**src/rtl/data_mem_arbiter_if.sv**
```systemverilog
// Bundles the two master request/response channels and the data-memory port.
// slave modport is the arbiter side; master modport is the requester/memory side.
// Optional per-master access counters exist only when MEM_ARB_STATS_EN is defined.
interface data_mem_arbiter_if #(
    parameter int ADDR_W = 32,
    parameter int DATA_W = 32
);
    logic              m0_req;
    logic              m0_we;
    logic              m0_lock;
    logic [ADDR_W-1:0] m0_addr;
    logic [DATA_W-1:0] m0_wdata;
    logic              m0_gnt;
    logic              m0_rvalid;
    logic [DATA_W-1:0] m0_rdata;

    logic              m1_req;
    logic              m1_we;
    logic              m1_lock;
    logic [ADDR_W-1:0] m1_addr;
    logic [DATA_W-1:0] m1_wdata;
    logic              m1_gnt;
    logic              m1_rvalid;
    logic [DATA_W-1:0] m1_rdata;

    logic              mem_we;
    logic [ADDR_W-1:0] mem_a;
    logic [DATA_W-1:0] mem_wd;
    logic [DATA_W-1:0] mem_rd;

`ifdef MEM_ARB_STATS_EN
    logic [15:0]       m0_count;
    logic [15:0]       m1_count;
`endif

    modport slave (
        input  m0_req, m0_we, m0_lock, m0_addr, m0_wdata,
        output m0_gnt, m0_rvalid, m0_rdata,
        input  m1_req, m1_we, m1_lock, m1_addr, m1_wdata,
        output m1_gnt, m1_rvalid, m1_rdata,
        output mem_we, mem_a, mem_wd,
        input  mem_rd
`ifdef MEM_ARB_STATS_EN
        , output m0_count, m1_count
`endif
    );

    modport master (
        output m0_req, m0_we, m0_lock, m0_addr, m0_wdata,
        input  m0_gnt, m0_rvalid, m0_rdata,
        output m1_req, m1_we, m1_lock, m1_addr, m1_wdata,
        input  m1_gnt, m1_rvalid, m1_rdata,
        input  mem_we, mem_a, mem_wd,
        output mem_rd
`ifdef MEM_ARB_STATS_EN
        , input m0_count, m1_count
`endif
    );
endinterface

```
**src/rtl/data_mem_arbiter.sv**
```systemverilog
// Two-master round-robin arbiter/sequencer for a single-port data memory, with bounded burst lock.
// Latency: gnt one cycle after req is sampled in IDLE, rvalid one cycle after gnt; one access per 2 cycles.
// Backpressure: a losing master simply keeps req high; optional counters under MEM_ARB_STATS_EN.
module data_mem_arbiter #(
    parameter int ADDR_W    = 32,
    parameter int DATA_W    = 32,
    parameter int MAX_BURST = 4
) (
    input  logic                 clk,
    input  logic                 reset_n,
    data_mem_arbiter_if.slave    bus
);
    localparam int CNT_W = (MAX_BURST > 1) ? $clog2(MAX_BURST) : 1;
    localparam logic [CNT_W-1:0] BURST_MAX = CNT_W'(MAX_BURST - 1);

    typedef enum logic [1:0] {IDLE, ACCESS, RESP} state_t;

    state_t            state, state_nxt;
    logic              capture;
    logic              last_winner;
    logic [CNT_W-1:0]  burst_cnt;
    logic              win_id;
    logic [CNT_W-1:0]  cnt_nxt;
    logic [CNT_W-1:0]  cnt_inc;
    logic              last_lock;
    logic              any_req;

    logic              cap_id;
    logic              cap_we;
    logic [ADDR_W-1:0] cap_addr;
    logic [DATA_W-1:0] cap_wdata;
    logic [DATA_W-1:0] rdata0, rdata1;

    assign any_req   = bus.m0_req | bus.m1_req;
    assign last_lock = last_winner ? bus.m1_lock : bus.m0_lock;
    assign cnt_inc   = (burst_cnt == BURST_MAX) ? burst_cnt : burst_cnt + CNT_W'(1);

    // Winner selection: lock only matters under contention; otherwise alternate.
    always_comb begin
        win_id  = 1'b0;
        cnt_nxt = burst_cnt;
        if (bus.m0_req && bus.m1_req) begin
            if (last_lock && (burst_cnt < BURST_MAX)) begin
                win_id  = last_winner;
                cnt_nxt = burst_cnt + CNT_W'(1);
            end else begin
                win_id  = ~last_winner;
                cnt_nxt = '0;
            end
        end else if (bus.m1_req) begin
            win_id  = 1'b1;
            cnt_nxt = last_winner ? cnt_inc : '0;
        end else begin
            win_id  = 1'b0;
            cnt_nxt = last_winner ? '0 : cnt_inc;
        end
    end

    // Next state: capture in IDLE or RESP whenever anyone is requesting.
    always_comb begin
        state_nxt = state;
        capture   = 1'b0;
        case (state)
            IDLE: begin
                if (any_req) begin
                    capture   = 1'b1;
                    state_nxt = ACCESS;
                end
            end
            ACCESS: state_nxt = RESP;
            RESP: begin
                if (any_req) begin
                    capture   = 1'b1;
                    state_nxt = ACCESS;
                end else begin
                    state_nxt = IDLE;
                end
            end
            default: state_nxt = IDLE;
        endcase
    end

    // State register; reset discards any in-flight request.
    always_ff @(posedge clk or negedge reset_n) begin
        if (!reset_n) state <= IDLE;
        else          state <= state_nxt;
    end

    // Holding registers and arbitration history, loaded at each capture.
    always_ff @(posedge clk or negedge reset_n) begin
        if (!reset_n) begin
            last_winner <= 1'b1;
            burst_cnt   <= '0;
            cap_id      <= 1'b0;
            cap_we      <= 1'b0;
            cap_addr    <= '0;
            cap_wdata   <= '0;
        end else if (capture) begin
            last_winner <= win_id;
            burst_cnt   <= cnt_nxt;
            cap_id      <= win_id;
            cap_we      <= win_id ? bus.m1_we    : bus.m0_we;
            cap_addr    <= win_id ? bus.m1_addr  : bus.m0_addr;
            cap_wdata   <= win_id ? bus.m1_wdata : bus.m0_wdata;
        end
    end

    // Read data is latched at the end of ACCESS; writes leave it untouched.
    always_ff @(posedge clk or negedge reset_n) begin
        if (!reset_n) begin
            rdata0 <= '0;
            rdata1 <= '0;
        end else if (state == ACCESS && !cap_we) begin
            if (cap_id) rdata1 <= bus.mem_rd;
            else        rdata0 <= bus.mem_rd;
        end
    end

    assign bus.mem_we    = (state == ACCESS) && cap_we;
    assign bus.mem_a     = cap_addr;
    assign bus.mem_wd    = cap_wdata;
    assign bus.m0_gnt    = (state == ACCESS) && !cap_id;
    assign bus.m1_gnt    = (state == ACCESS) &&  cap_id;
    assign bus.m0_rvalid = (state == RESP)   && !cap_id;
    assign bus.m1_rvalid = (state == RESP)   &&  cap_id;
    assign bus.m0_rdata  = rdata0;
    assign bus.m1_rdata  = rdata1;

`ifdef MEM_ARB_STATS_EN
    logic [15:0] cnt0, cnt1;

    // Completed-access counters, saturating rather than wrapping.
    always_ff @(posedge clk or negedge reset_n) begin
        if (!reset_n) begin
            cnt0 <= '0;
            cnt1 <= '0;
        end else begin
            if (bus.m0_rvalid && cnt0 != 16'hFFFF) cnt0 <= cnt0 + 16'd1;
            if (bus.m1_rvalid && cnt1 != 16'hFFFF) cnt1 <= cnt1 + 16'd1;
        end
    end

    assign bus.m0_count = cnt0;
    assign bus.m1_count = cnt1;
`endif
endmodule

```
**src/flat_wrapper.sv**
```systemverilog
// flat-port wrapper written by rule: the top's interface ports become plain ports
module data_mem_arbiter_flat 
#(
    parameter int ADDR_W    = 32,
    parameter int DATA_W    = 32,
    parameter int MAX_BURST = 4
)
  (clk, reset_n, bus_m0_req, bus_m0_we, bus_m0_lock, bus_m0_addr, bus_m0_wdata, bus_m0_gnt, bus_m0_rvalid, bus_m0_rdata, bus_m1_req, bus_m1_we, bus_m1_lock, bus_m1_addr, bus_m1_wdata, bus_m1_gnt, bus_m1_rvalid, bus_m1_rdata, bus_mem_we, bus_mem_a, bus_mem_wd, bus_mem_rd);
  data_mem_arbiter_if #(.ADDR_W(ADDR_W), .DATA_W(DATA_W)) bus_i ();
  input  logic clk;
  input  logic reset_n;
  input wire logic [$bits(bus_i.m0_req)-1:0] bus_m0_req;
  input wire logic [$bits(bus_i.m0_we)-1:0] bus_m0_we;
  input wire logic [$bits(bus_i.m0_lock)-1:0] bus_m0_lock;
  input wire logic [$bits(bus_i.m0_addr)-1:0] bus_m0_addr;
  input wire logic [$bits(bus_i.m0_wdata)-1:0] bus_m0_wdata;
  output wire logic [$bits(bus_i.m0_gnt)-1:0] bus_m0_gnt;
  output wire logic [$bits(bus_i.m0_rvalid)-1:0] bus_m0_rvalid;
  output wire logic [$bits(bus_i.m0_rdata)-1:0] bus_m0_rdata;
  input wire logic [$bits(bus_i.m1_req)-1:0] bus_m1_req;
  input wire logic [$bits(bus_i.m1_we)-1:0] bus_m1_we;
  input wire logic [$bits(bus_i.m1_lock)-1:0] bus_m1_lock;
  input wire logic [$bits(bus_i.m1_addr)-1:0] bus_m1_addr;
  input wire logic [$bits(bus_i.m1_wdata)-1:0] bus_m1_wdata;
  output wire logic [$bits(bus_i.m1_gnt)-1:0] bus_m1_gnt;
  output wire logic [$bits(bus_i.m1_rvalid)-1:0] bus_m1_rvalid;
  output wire logic [$bits(bus_i.m1_rdata)-1:0] bus_m1_rdata;
  output wire logic [$bits(bus_i.mem_we)-1:0] bus_mem_we;
  output wire logic [$bits(bus_i.mem_a)-1:0] bus_mem_a;
  output wire logic [$bits(bus_i.mem_wd)-1:0] bus_mem_wd;
  input wire logic [$bits(bus_i.mem_rd)-1:0] bus_mem_rd;
  assign bus_i.m0_req = bus_m0_req;
  assign bus_i.m0_we = bus_m0_we;
  assign bus_i.m0_lock = bus_m0_lock;
  assign bus_i.m0_addr = bus_m0_addr;
  assign bus_i.m0_wdata = bus_m0_wdata;
  assign bus_m0_gnt = bus_i.m0_gnt;
  assign bus_m0_rvalid = bus_i.m0_rvalid;
  assign bus_m0_rdata = bus_i.m0_rdata;
  assign bus_i.m1_req = bus_m1_req;
  assign bus_i.m1_we = bus_m1_we;
  assign bus_i.m1_lock = bus_m1_lock;
  assign bus_i.m1_addr = bus_m1_addr;
  assign bus_i.m1_wdata = bus_m1_wdata;
  assign bus_m1_gnt = bus_i.m1_gnt;
  assign bus_m1_rvalid = bus_i.m1_rvalid;
  assign bus_m1_rdata = bus_i.m1_rdata;
  assign bus_mem_we = bus_i.mem_we;
  assign bus_mem_a = bus_i.mem_a;
  assign bus_mem_wd = bus_i.mem_wd;
  assign bus_i.mem_rd = bus_mem_rd;
  data_mem_arbiter #(.ADDR_W(ADDR_W), .DATA_W(DATA_W), .MAX_BURST(MAX_BURST)) u_core (.clk(clk), .reset_n(reset_n), .bus(bus_i));
endmodule
```
**config.mk**
```make
export PLATFORM = asap7
export DESIGN_NAME = data_mem_arbiter_flat
export DESIGN_NICKNAME = d
export VERILOG_FILES = /design/src/rtl/data_mem_arbiter_if.sv /design/src/rtl/data_mem_arbiter.sv /design/src/flat_wrapper.sv
export SDC_FILE = /design/constraint.sdc
export NUM_CORES = 1
export LEC_CHECK = 0
export BUFFER_PORTS_ARGS = -buffer_cell BUFx4_ASAP7_75t_R
export CAP_MARGIN = 20
export CORE_MARGIN = 1
export CORE_UTILIZATION = 37
export CORNER = TC
export DETAILED_ROUTE_END_ITERATION = 16
export PLACE_DENSITY = 0.75
export RECOVER_POWER = 50
export SLEW_MARGIN = 40
export SYNTH_ARGS = -nofsm -noshare
export SYNTH_HDL_FRONTEND = slang
export SYNTH_SLANG_ARGS = --single-unit
export TNS_END_PERCENT = 20
```
**constraint.sdc**
```tcl
# times in ps, capacitances in fF
create_clock -name clk -period 559 [get_ports clk]
set_input_delay 83.85 -clock clk [delete_from_list [all_inputs] [get_ports clk]]
set_output_delay 83.85 -clock clk [all_outputs]
set_load 3 [all_outputs]
```
==> results of run 1 <==
through the flow:
step | cell area (sq um) | utilization (%) | hold WS [ps] | instances
after floorplan | 102.7 | - | 57.18 | 803
after global placement | 133.0 | 51.71 | 65.42 | 1184
after detailed placement | 135.5 | 52.68 | 67.38 | 1193
after CTS | 140.9 | 54.76 | 2.208 | 1225
after global routing | 141.3 | 54.92 | 17.09 | 1230
final | 141.3 | 54.92 | 20.79 | 1230
routing by layer:
metal  global-route usage, %  part of all wire (%)  vias to the layer above
M2                     19.09                    33                     3934
M3                     15.87                    43                      552
M5                     3.721                   6.9                        0
M1                         -                     -                     2848
M4                     6.612                    17                      164
M7                         0                     0                        -
M6                         0                     0                        0
worst max-delay path by stage:
stage / to / from / cells past startpoint
final: bus_m1_gnt / u_core.state[0] / 3
after CTS: bus_m1_rvalid / u_core.cap_id / 3
after detailed placement: u_core.bus.mem_a[15] / bus_m1_req / 6
after global placement: u_core.bus.mem_wd[18] / bus_m1_lock / 6
after floorplan: u_core.bus.mem_a[25] / u_core.burst_cnt[0] / 7
after global routing: u_core.bus.m1_rdata[1] / u_core.state[0] / 8
sequential cells by signal, indices dropped and copies added (netlist names):
name and count:
u_core.bus.mem_wd 32, u_core.bus.m1_rdata 32, u_core.bus.m0_rdata 32, u_core.bus.mem_a 32, u_core.cap_we 1, u_core.cap_id 1, u_core.state 2, u_core.burst_cnt 2
u_core.last_winner 1
cell usage in the layout, fill, tap and decap left out:
| cell type | count |
|---|---|
| INVx5 | 3 |
| OR2x2 | 1 |
| OA22x2 | 64 |
| CKINVDCx5p33 | 2 |
| AOI22x1 | 1 |
| DFFASRHQNx1 | 135 |
| BUFx12f | 2 |
| OA21x2 | 2 |
| AO22x1 | 2 |
| AND2x4 | 1 |
| INVx4 | 1 |
| NOR2x1 | 66 |
| AO21x1 | 130 |
| AO21x2 | 2 |
| AOI211x1 | 2 |
| INVx1 | 138 |
| BUFx10 | 19 |
| OAI21x1 | 2 |
| AND3x1 | 9 |
| INVx3 | 5 |
| NAND2x1 | 2 |
| AOI21x1 | 2 |
| BUFx16f | 6 |
| INVx6 | 1 |
| BUFx3 | 1 |
| OA31x2 | 1 |
| BUFx2 | 11 |
| BUFx6f | 1 |
| TIEHIx1 | 135 |
| AND2x2 | 65 |
| BUFx4 | 300 |
cell families after synthesis:
group / count (synthesis)
DFF: 135
AOI/OAI and AO/OA: 208
buffers and inverters: 181
and+or+nand+nor: 144
other: 1
area by class of cell:
cell class,count,area (sq um)
Clock buffer,20,3.849
Clock inverter,12,1.516
Fill cell,1348,115.9
Inverter,138,6.036
Multi-Input combinational cell,352,35.21
Sequential cell,135,51.18
Tap cell,118,3.441
Tie cell,135,5.905
Timing Repair Buffer,320,34.13
worst reg2reg max path, stage by stage, from the launching register on:
cell         delay, ps
DFFASRHQNx1         72
INVx1               32
AND2x4              27
AND3x1              25
BUFx2               51
BUFx16f             45
BUFx16f             29
NOR2x1              16
AO21x1              23
power breakdown:
group          switching, mW  internal (mW)
Clock                  0.127          0.153
Sequential            0.0652          0.422
Combinational          0.301          0.351
synth_stat cells, drive strengths merged, types with 9 or more instances:
library cell and instances:
OA22 64, AND3 9, AO21 132, BUF 43
INV 138, DFFASRHQN 135, NOR2 66, AND2 66
==> metrics.log, run 1 <==
[metrics] run status: complete, no violations
[metrics] count of distinct cell types in the synthesized netlist: 24
[metrics] via count: 7498
[metrics] power density of the placed cells: 10050 nW/um^2
[metrics] wire length on M4: 408 um
[metrics] Post-Synthesis Mean Instance Area: 0.1448 sq um
[metrics] number of top-level pins: 301
[metrics] slew margin rel.: 27.19%
[metrics] fraction of the yosys area taken by sequential cells: 52.83%
[metrics] category of the worst setup path launch point: flip-flop
[metrics] count of input and output buffers: 300
[metrics] biggest area consumer among synthesized cells: DFFASRHQNx1
[metrics] share of flip-flops with an asynchronous set or reset after synthesis: 100.0%
[metrics] final slew viol count: 0
[metrics] Crit path buffers/inverters: 2
[metrics] Resized cells post-CTS: 0
[metrics] clock-pin slew on the worst setup and hold paths: 17 ps
[metrics] shortest period the worst path allows: 328.7 ps
[metrics] xor-xnor portion of the synthesized cell area: 0%
[metrics] post-synthesis compound-gate area fraction: 23.27%
[metrics] final setup TNS: 0 ps
[metrics] fraction of layout instances using a drive strength above 1: 43.88%
[metrics] starting DRC count in detailed routing: 205
[metrics] largest net degree at the start of global routing: 72
[metrics] simple-gate share of the synthesized area: 13.06%
[metrics] dominant cells by area after synthesis: DFFASRHQNx1, AO21x1, OA22x2, INVx1, NOR2x1
[metrics] path class of the lowest-slack min-delay path: in2async
[metrics] Die Height: 18.18 um
[metrics] Post-Route Skew: 5.014 ps
[metrics] register bit total from synthesis: 135
[metrics] commonest register cell after synthesis: DFFASRHQNx1
[metrics] Crit path largest cell delay: 72 ps
[metrics] gate count of the mapped netlist: 669
[metrics] Finish-stage setup viols: 0
[metrics] core footprint: 257.2 sq um
[metrics] die width: 18.18 um
[metrics] Worst-Skew Late Latency: 82 ps
[metrics] initial core utilization: 37.66%
[metrics] row count: 59
[metrics] critical-path cell with the highest stage delay: DFFASRHQNx1
[metrics] worst reg2reg setup slack: 232 ps
[metrics] highest net fanout along the worst path: 5
[metrics] adder and majority cell fraction of the synthesized area: 0%
[metrics] Worst Tran Pin Value: 233.0 ps
[metrics] first-pass detailed-route iteration total: 4
[metrics] yosys synthesis warning count: 1
[metrics] maximum clock rate: 3042 MHz
[metrics] Period Utilization, post-route: 58.81%
[metrics] M2 wire length: 818 um
[metrics] Remaining DRCs: 0
[metrics] start-to-end type of the worst setup path: reg2out
[metrics] launching point of the worst reg2reg path: u_core.state[0]
[metrics] floorplan die area: 330.5 sq um
[metrics] post-layout worst setup margin: 230.3 ps
[metrics] CTS buffer count: 17
[metrics] end of the worst register-to-register path: u_core.bus.m1_rdata[29]
[metrics] post-CTS setup-driven buffer insertion count: 0
[metrics] data arrival time of the critical path: 245 ps
[metrics] Routed WL: 2466 um
[metrics] combined global-route utilization of all metal layers: 9.046%
[metrics] Max Cap Viol: 0
[metrics] sink count of the clock tree: 135
[metrics] Place WS: 222.6 ps
[metrics] static power due to leakage: 104.8 nW
[metrics] DR WL/cell: 2.005 um
[metrics] DP HPWL: 1841 um
[metrics] Inserted Diodes: 0
[metrics] top-area cell type share of the netlist area: 52.83%
[metrics] clock tree buffer depth: 2
[metrics] Register-to-Register Path Depth: 8
[metrics] required arrival time at the worst endpoint: 475 ps
[metrics] IR drop worst, VDD: 0.004170 V
[metrics] RSZ-0062 raised after global routing: no
[metrics] count of H-tree levels built during CTS: 4
[metrics] clock tree from TritonCTS: built
[metrics] gate family responsible for the most delay along the worst path: flip-flops
[metrics] number of hold buffers added after cts: 0
[metrics] Syn Std Cell Area: 96.87 sq um
[metrics] amount of wire on M3 after detailed routing: 1070 um
[metrics] total grt overflow: 0
[metrics] fin nets: 1267
[metrics] kind of capture point of the worst setup path: primary output
[metrics] critical path cell sequence: INVx1 > AND3x1 > BUFx4
[metrics] number of routed nets with antenna violations: 0
[metrics] number of global-route vias before repair: 7224
[metrics] Avg Vias per Cell: 6.096
[metrics] dominant combinational cell family by area after synthesis: compound AO/OA/AOI/OAI gates
[metrics] global-route wire length before repair: 3774 um
[metrics] gp weighted congestion: 0.5455
[metrics] Area growth syn-to-layout: 45.83%
[metrics] Design Power: 1.420 mW
[metrics] buffer type at the clock tree root: BUFx4
[metrics] number of failing hold endpoints at the final stage: 0
Note: power is estimated with default switching activity, not from simulation.
==> run 2, diff against run 1 <==
--- a/config.mk
+++ b/config.mk
@@ -11,7 +11,7 @@
 export CORE_UTILIZATION = 37
 export CORNER = TC
 export DETAILED_ROUTE_END_ITERATION = 16
-export PLACE_DENSITY = 0.75
+export PLACE_DENSITY = 0.77
 export RECOVER_POWER = 50
 export SLEW_MARGIN = 40
 export SYNTH_ARGS = -nofsm -noshare
==> constraint.sdc (replaced) <==
# times in ps, capacitances in fF
create_clock -name clk -period 285 [get_ports clk]
set_input_delay 42.75 -clock clk [delete_from_list [all_inputs] [get_ports clk]]
set_output_delay 42.75 -clock clk [all_outputs]
set_load 3 [all_outputs]
==> run 2 against run 1 <==
Setup slack lost 220 ps. Routed wire length rose by 1.3%. Sequential cell count is the same. Clock skew increased by 0.29 ps. Core utilization is 0.47 points higher. Final area grew 0.86%. Total power is 96% higher. Worst hold slack got worse by 17 ps. Global-route usage rose by 0.13 points. Clock power grew 96%.
==> metrics.log, run 2 (synthesized netlist as in run 1, its figures left out) <==
[metrics] maximum clock rate: 3600 MHz
[metrics] RSZ-0062 raised after global routing: yes
[metrics] Routed WL: 2498 um
[metrics] Remaining DRCs: 0
[metrics] Worst Tran Pin Value: 130.5 ps
[metrics] die width: 18.18 um
[metrics] initial core utilization: 37.66%
[metrics] highest net fanout along the worst path: 5
[metrics] number of global-route vias before repair: 7512
[metrics] global-route wire length before repair: 3860 um
[metrics] buffer type at the clock tree root: BUFx4
[metrics] run status: complete, no violations
[metrics] final cell count without fillers: 1266
[metrics] sink count of the clock tree: 135
[metrics] Period Utilization, post-route: 97.47%
[metrics] count of input and output buffers: 300
[metrics] clock tree from TritonCTS: built
[metrics] final slew viol count: 0
[metrics] row count: 59
[metrics] Final Core Density: 55.39%
[metrics] path class of the lowest-slack min-delay path: in2reg
[metrics] Placed Instance Area: 134.9 sq um
[metrics] launch point of the critical path: u_core.state[1]
[metrics] largest net degree at the start of global routing: 65
[metrics] area used by sequential logic in the layout: 51.18 sq um
[metrics] shortest period the worst path allows: 277.8 ps
[metrics] clock tree buffer depth: 2
[metrics] data arrival time of the critical path: 235 ps
[metrics] top library cells by usage in the layout, fill and taps aside: BUFx4, INVx1, DFFASRHQNx1, TIEHIx1, AO21x1
[metrics] Die Height: 18.18 um
[metrics] clock-pin slew on the worst setup and hold paths: 16 ps
[metrics] first-pass detailed-route iteration total: 4
[metrics] Max Cap Viol: 0
[metrics] fin nets: 1305
[metrics] slew margin rel.: 59.22%
[metrics] summed area of non-filler cells in the final layout: 142.5 sq um
[metrics] CTS buffer count: 17
[metrics] Inserted Diodes: 0
[metrics] power density of the placed cells: 19550 nW/um^2
[metrics] launching point of the worst reg2reg path: u_core.burst_cnt[0]
[metrics] worst reg2reg setup slack: 16 ps
[metrics] floorplan die area: 330.5 sq um
[metrics] static power due to leakage: 104.7 nW
[metrics] core footprint: 257.2 sq um
[metrics] via count: 7702
[metrics] starting DRC count in detailed routing: 106
[metrics] hold path startpoint: bus_mem_rd[6]
[metrics] Avg Vias per Cell: 6.084
[metrics] Worst-Skew Late Latency: 83 ps
[metrics] most common cell after layout, fill and taps aside: BUFx4
[metrics] count of H-tree levels built during CTS: 4
[metrics] category of the worst setup path launch point: flip-flop
[metrics] fillers: 1295
[metrics] DR WL/cell: 1.973 um
[metrics] area of the multi-input gates: 35.21 sq um
[metrics] number of routed nets with antenna violations: 0
[metrics] number of top-level pins: 301
[metrics] IR drop worst, VDD: 0.008971 V
[metrics] number of failing hold endpoints at the final stage: 0
[metrics] DP HPWL: 1871 um
[metrics] gp weighted congestion: 0.5519
[metrics] start-to-end type of the worst setup path: reg2out
[metrics] fraction of layout instances using a drive strength above 1: 45.82%
[metrics] Finish-stage setup viols: 0
[metrics] Post-Route Skew: 5.304 ps
[metrics] combined global-route utilization of all metal layers: 9.176%
[metrics] total grt overflow: 0
[metrics] kind of capture point of the worst setup path: primary output
[metrics] Area growth syn-to-layout: 47.08%
[metrics] total placed cells including tap cells: 1196
[metrics] required arrival time at the worst endpoint: 242 ps
==> run 2: routing by layer <==
metal	GRT usage, %	wire length (um)
M4	5.895	409
M3	16.29	1070
M6	0	0
M7	0	0
M5	3.906	173
M2	19.75	845
==> run 2: repair_timing <==
action                                  in CTS  in global routing
resized for setup                            0                  1
hold buffers                                37                  1
endpoints found under the setup margin       0                  5
endpoints found under the hold margin      103                  1
setup buffers                                0                  2
==> run 2: power by group <==
part           total, mW  switching [mW]  internal, mW  leakage (nW)
logic               1.28           0.595         0.686          73.7
clock network      0.549           0.236         0.313          7.09
registers          0.956           0.128         0.828          23.9
==> run 2: worst paths after layout <==
check,endpoint,cells past startpoint
setup reg to reg,u_core.cap_we,7
min in group asynchronous,u_core.bus.m0_rdata[3],4
setup / recovery,bus_m0_rvalid,3
hold reg to reg,u_core.burst_cnt[0],1
hold / removal,u_core.bus.m1_rdata[6],3
max in group asynchronous,u_core.bus.mem_a[6],5
==> run 2: metrics by stage <==
step / TNS (ps) / power (mW) / hold WS [ps] / setup WS, ps
2_1_floorplan: 0 / 1.750 / 16.08 / 30.75
3_3_place_gp: 0 / 2.232 / 65.32 / 24.71
3_5_place_dp: 0 / 2.242 / 65.92 / 22.80
4_1_cts: 0 / 2.801 / 0.01169 / 3.033
5_1_grt: -4.743 / 2.880 / 0.1822 / -3.801
6_report: 0 / 2.785 / 4.054 / 7.203
==> run 2: final cells by class <==
class,count,area share (%)
clock buffer,21,2.896
clock inverter,9,0.5731
inverter,138,4.257
multi-input combinational,352,24.71
sequential,135,35.92
tap,118,2.415
tie,135,4.144
timing repair buffer,358,25.08
==> run 2: worst max-delay path, stage by stage (launching register included) <==
cell and delay (ps):
DFFASRHQNx1 75, INVx1 21, AND3x1 28, BUFx4 28
==> run 3, diff against run 2 <==
--- a/config.mk
+++ b/config.mk
@@ -8,10 +8,10 @@
 export BUFFER_PORTS_ARGS = -buffer_cell BUFx4_ASAP7_75t_R
 export CAP_MARGIN = 20
 export CORE_MARGIN = 1
-export CORE_UTILIZATION = 37
+export CORE_UTILIZATION = 46
 export CORNER = TC
 export DETAILED_ROUTE_END_ITERATION = 16
-export PLACE_DENSITY = 0.77
+export PLACE_DENSITY = 0.9
 export RECOVER_POWER = 50
 export SLEW_MARGIN = 40
 export SYNTH_ARGS = -nofsm -noshare
==> run 3 against run 2 <==
Sequential cell count unchanged. Final area increased by 1.0%. Clock skew increased by 0.64 ps. Total power increased by 1.3%. Die area decreased by 18%. Sequential power about the same. Worst hold slack got worse by 0.082 ps. Global-route usage increased by 1.8 points. Register-to-register slack got worse by 3 ps. Clock-buffer cell count decreased by 2. Fmax increased by 0.45%. Clock power increased by 5.3%.
==> metrics.log, run 3 (synthesized netlist as in run 1, its figures left out) <==
[metrics] Area growth syn-to-layout: 48.61%
[metrics] Inserted Diodes: 0
[metrics] Worst-Skew Late Latency: 84 ps
[metrics] count of input and output buffers: 300
[metrics] number of routed nets with antenna violations: 0
[metrics] clock tree buffer depth: 2
[metrics] Die Height: 16.51 um
[metrics] final cell count without fillers: 1259
[metrics] area used by sequential logic in the layout: 51.18 sq um
[metrics] DR WL/cell: 1.953 um
[metrics] row count: 53
[metrics] Routed WL: 2459 um
[metrics] clock tree from TritonCTS: built
[metrics] initial core utilization: 46.78%
[metrics] Max Cap Viol: 0
[metrics] Register-to-Register Path Depth: 6
[metrics] count of H-tree levels built during CTS: 4
[metrics] die width: 16.51 um
[metrics] highest net fanout along the worst path: 5
[metrics] combined global-route utilization of all metal layers: 11.00%
[metrics] Design Power: 2.821 mW
[metrics] top library cells by usage in the layout, fill and taps aside: BUFx4, INVx1, DFFASRHQNx1, TIEHIx1, AO21x1
[metrics] post-layout worst setup margin: 8.452 ps
[metrics] IR drop worst, VDD: 0.006550 V
[metrics] category of the worst setup path launch point: flip-flop
[metrics] data arrival time of the critical path: 234 ps
[metrics] final slew viol count: 0
[metrics] fillers: 968
[metrics] Remaining DRCs: 0
[metrics] DP HPWL: 1835 um
[metrics] summed area of non-filler cells in the final layout: 144.0 sq um
[metrics] sink count of the clock tree: 135
[metrics] slew margin rel.: 27.45%
[metrics] largest net degree at the start of global routing: 65
[metrics] critical path cell sequence: INVx2 > AND3x1 > BUFx4
[metrics] kind of capture point of the worst setup path: primary output
[metrics] Crit path largest cell delay: 73 ps
[metrics] number of failing hold endpoints at the final stage: 0
[metrics] number of top-level pins: 301
[metrics] start-to-end type of the worst setup path: reg2out
[metrics] run status: complete, no violations
[metrics] power density of the placed cells: 19600 nW/um^2
[metrics] area of the multi-input gates: 35.21 sq um
[metrics] Worst Tran Pin Value: 232.1 ps
[metrics] shortest period the worst path allows: 276.5 ps
[metrics] global-route wire length before repair: 3790 um
[metrics] critical-path cell with the highest stage delay: DFFASRHQNx1
[metrics] core footprint: 207.1 sq um
[metrics] clock-pin slew on the worst setup and hold paths: 16 ps
[metrics] path class of the lowest-slack min-delay path: in2async
[metrics] fraction of layout instances using a drive strength above 1: 46.14%
[metrics] CTS buffer count: 17
[metrics] total placed cells including tap cells: 1182
[metrics] starting DRC count in detailed routing: 181
[metrics] fin nets: 1308
[metrics] number of global-route vias before repair: 7544
[metrics] first-pass detailed-route iteration total: 3
[metrics] floorplan die area: 272.6 sq um
[metrics] Placed Instance Area: 134.0 sq um
[metrics] Post-Route Skew: 5.948 ps
[metrics] total grt overflow: 0
[metrics] final setup TNS: 0 ps
[metrics] gp weighted congestion: 0.5639
[metrics] required arrival time at the worst endpoint: 242 ps
[metrics] most common cell after layout, fill and taps aside: BUFx4
[metrics] Period Utilization, post-route: 97.03%
[metrics] Avg Vias per Cell: 6.169
[metrics] maximum clock rate: 3616 MHz
[metrics] via count: 7767
[metrics] Place WS: 22.88 ps
[metrics] buffer type at the clock tree root: BUFx4
[metrics] static power due to leakage: 104.8 nW
[metrics] Finish-stage setup viols: 0
[run 3: final timing paths]
path	start	to	slack [ps]
max in group asynchronous	reset_n	u_core.bus.m0_rdata[23]	114
min	reset_n	u_core.last_winner	4
min reg2reg	u_core.bus.mem_a[27]	u_core.bus.mem_a[27]	72
min in group clk	bus_mem_rd[8]	u_core.bus.m0_rdata[8]	4
max reg2reg	u_core.burst_cnt[1]	u_core.bus.mem_wd[3]	12
max	u_core.state[0]	bus_m1_gnt	8
[run 3: what timing repair did]
action,CTS,global route
endpoints found under the hold margin,105,6
setup endpoints to repair,0,5
resized for setup,0,3
hold buffers,38,4
setup buffers,0,1
[run 3: report_power, final]
part           switching, mW  internal [mW]  total [mW]
logic                  0.599          0.685        1.28
clock network          0.272          0.306       0.578
registers              0.132          0.827       0.959
total                   1.00           1.82        2.82
[run 3: layout make-up]
class / instances / area share (%)
clock buffers: 19 / 2.623
clock inverters: 13 / 2.046
inverters: 138 / 4.223
multi-input cells: 352 / 24.46
flip-flops and latches: 135 / 35.55
well taps: 106 / 2.147
tie cells: 135 / 4.102
repair buffers: 361 / 24.85
[run 3: metrics by stage]
step	hold WS [ps]	util [%]
after floorplan	16.08	-
final	3.972	69.52
after CTS	1.623	69.31
after global placement	65.01	64.73
after global routing	-0.03555	69.52
after detailed placement	66.00	64.73
[run 3: layer usage]
layer	global-route usage (%)	vias up	share of wire (%)	routed length (um)
M4	7.387	164	17	422
M5	4.437	0	6.5	159
M3	20.75	642	46	1124
M2	22.11	4031	31	752
M6	0	0	0	0
M1	-	2930	-	-
M7	0	-	0	0
[run 3: critical path: cells and delay by family (launching register included)]
family	cells	cell delay (ps)
flip-flops	1	73
buffers and inverters	2	50
AND/OR/NAND/NOR	1	27
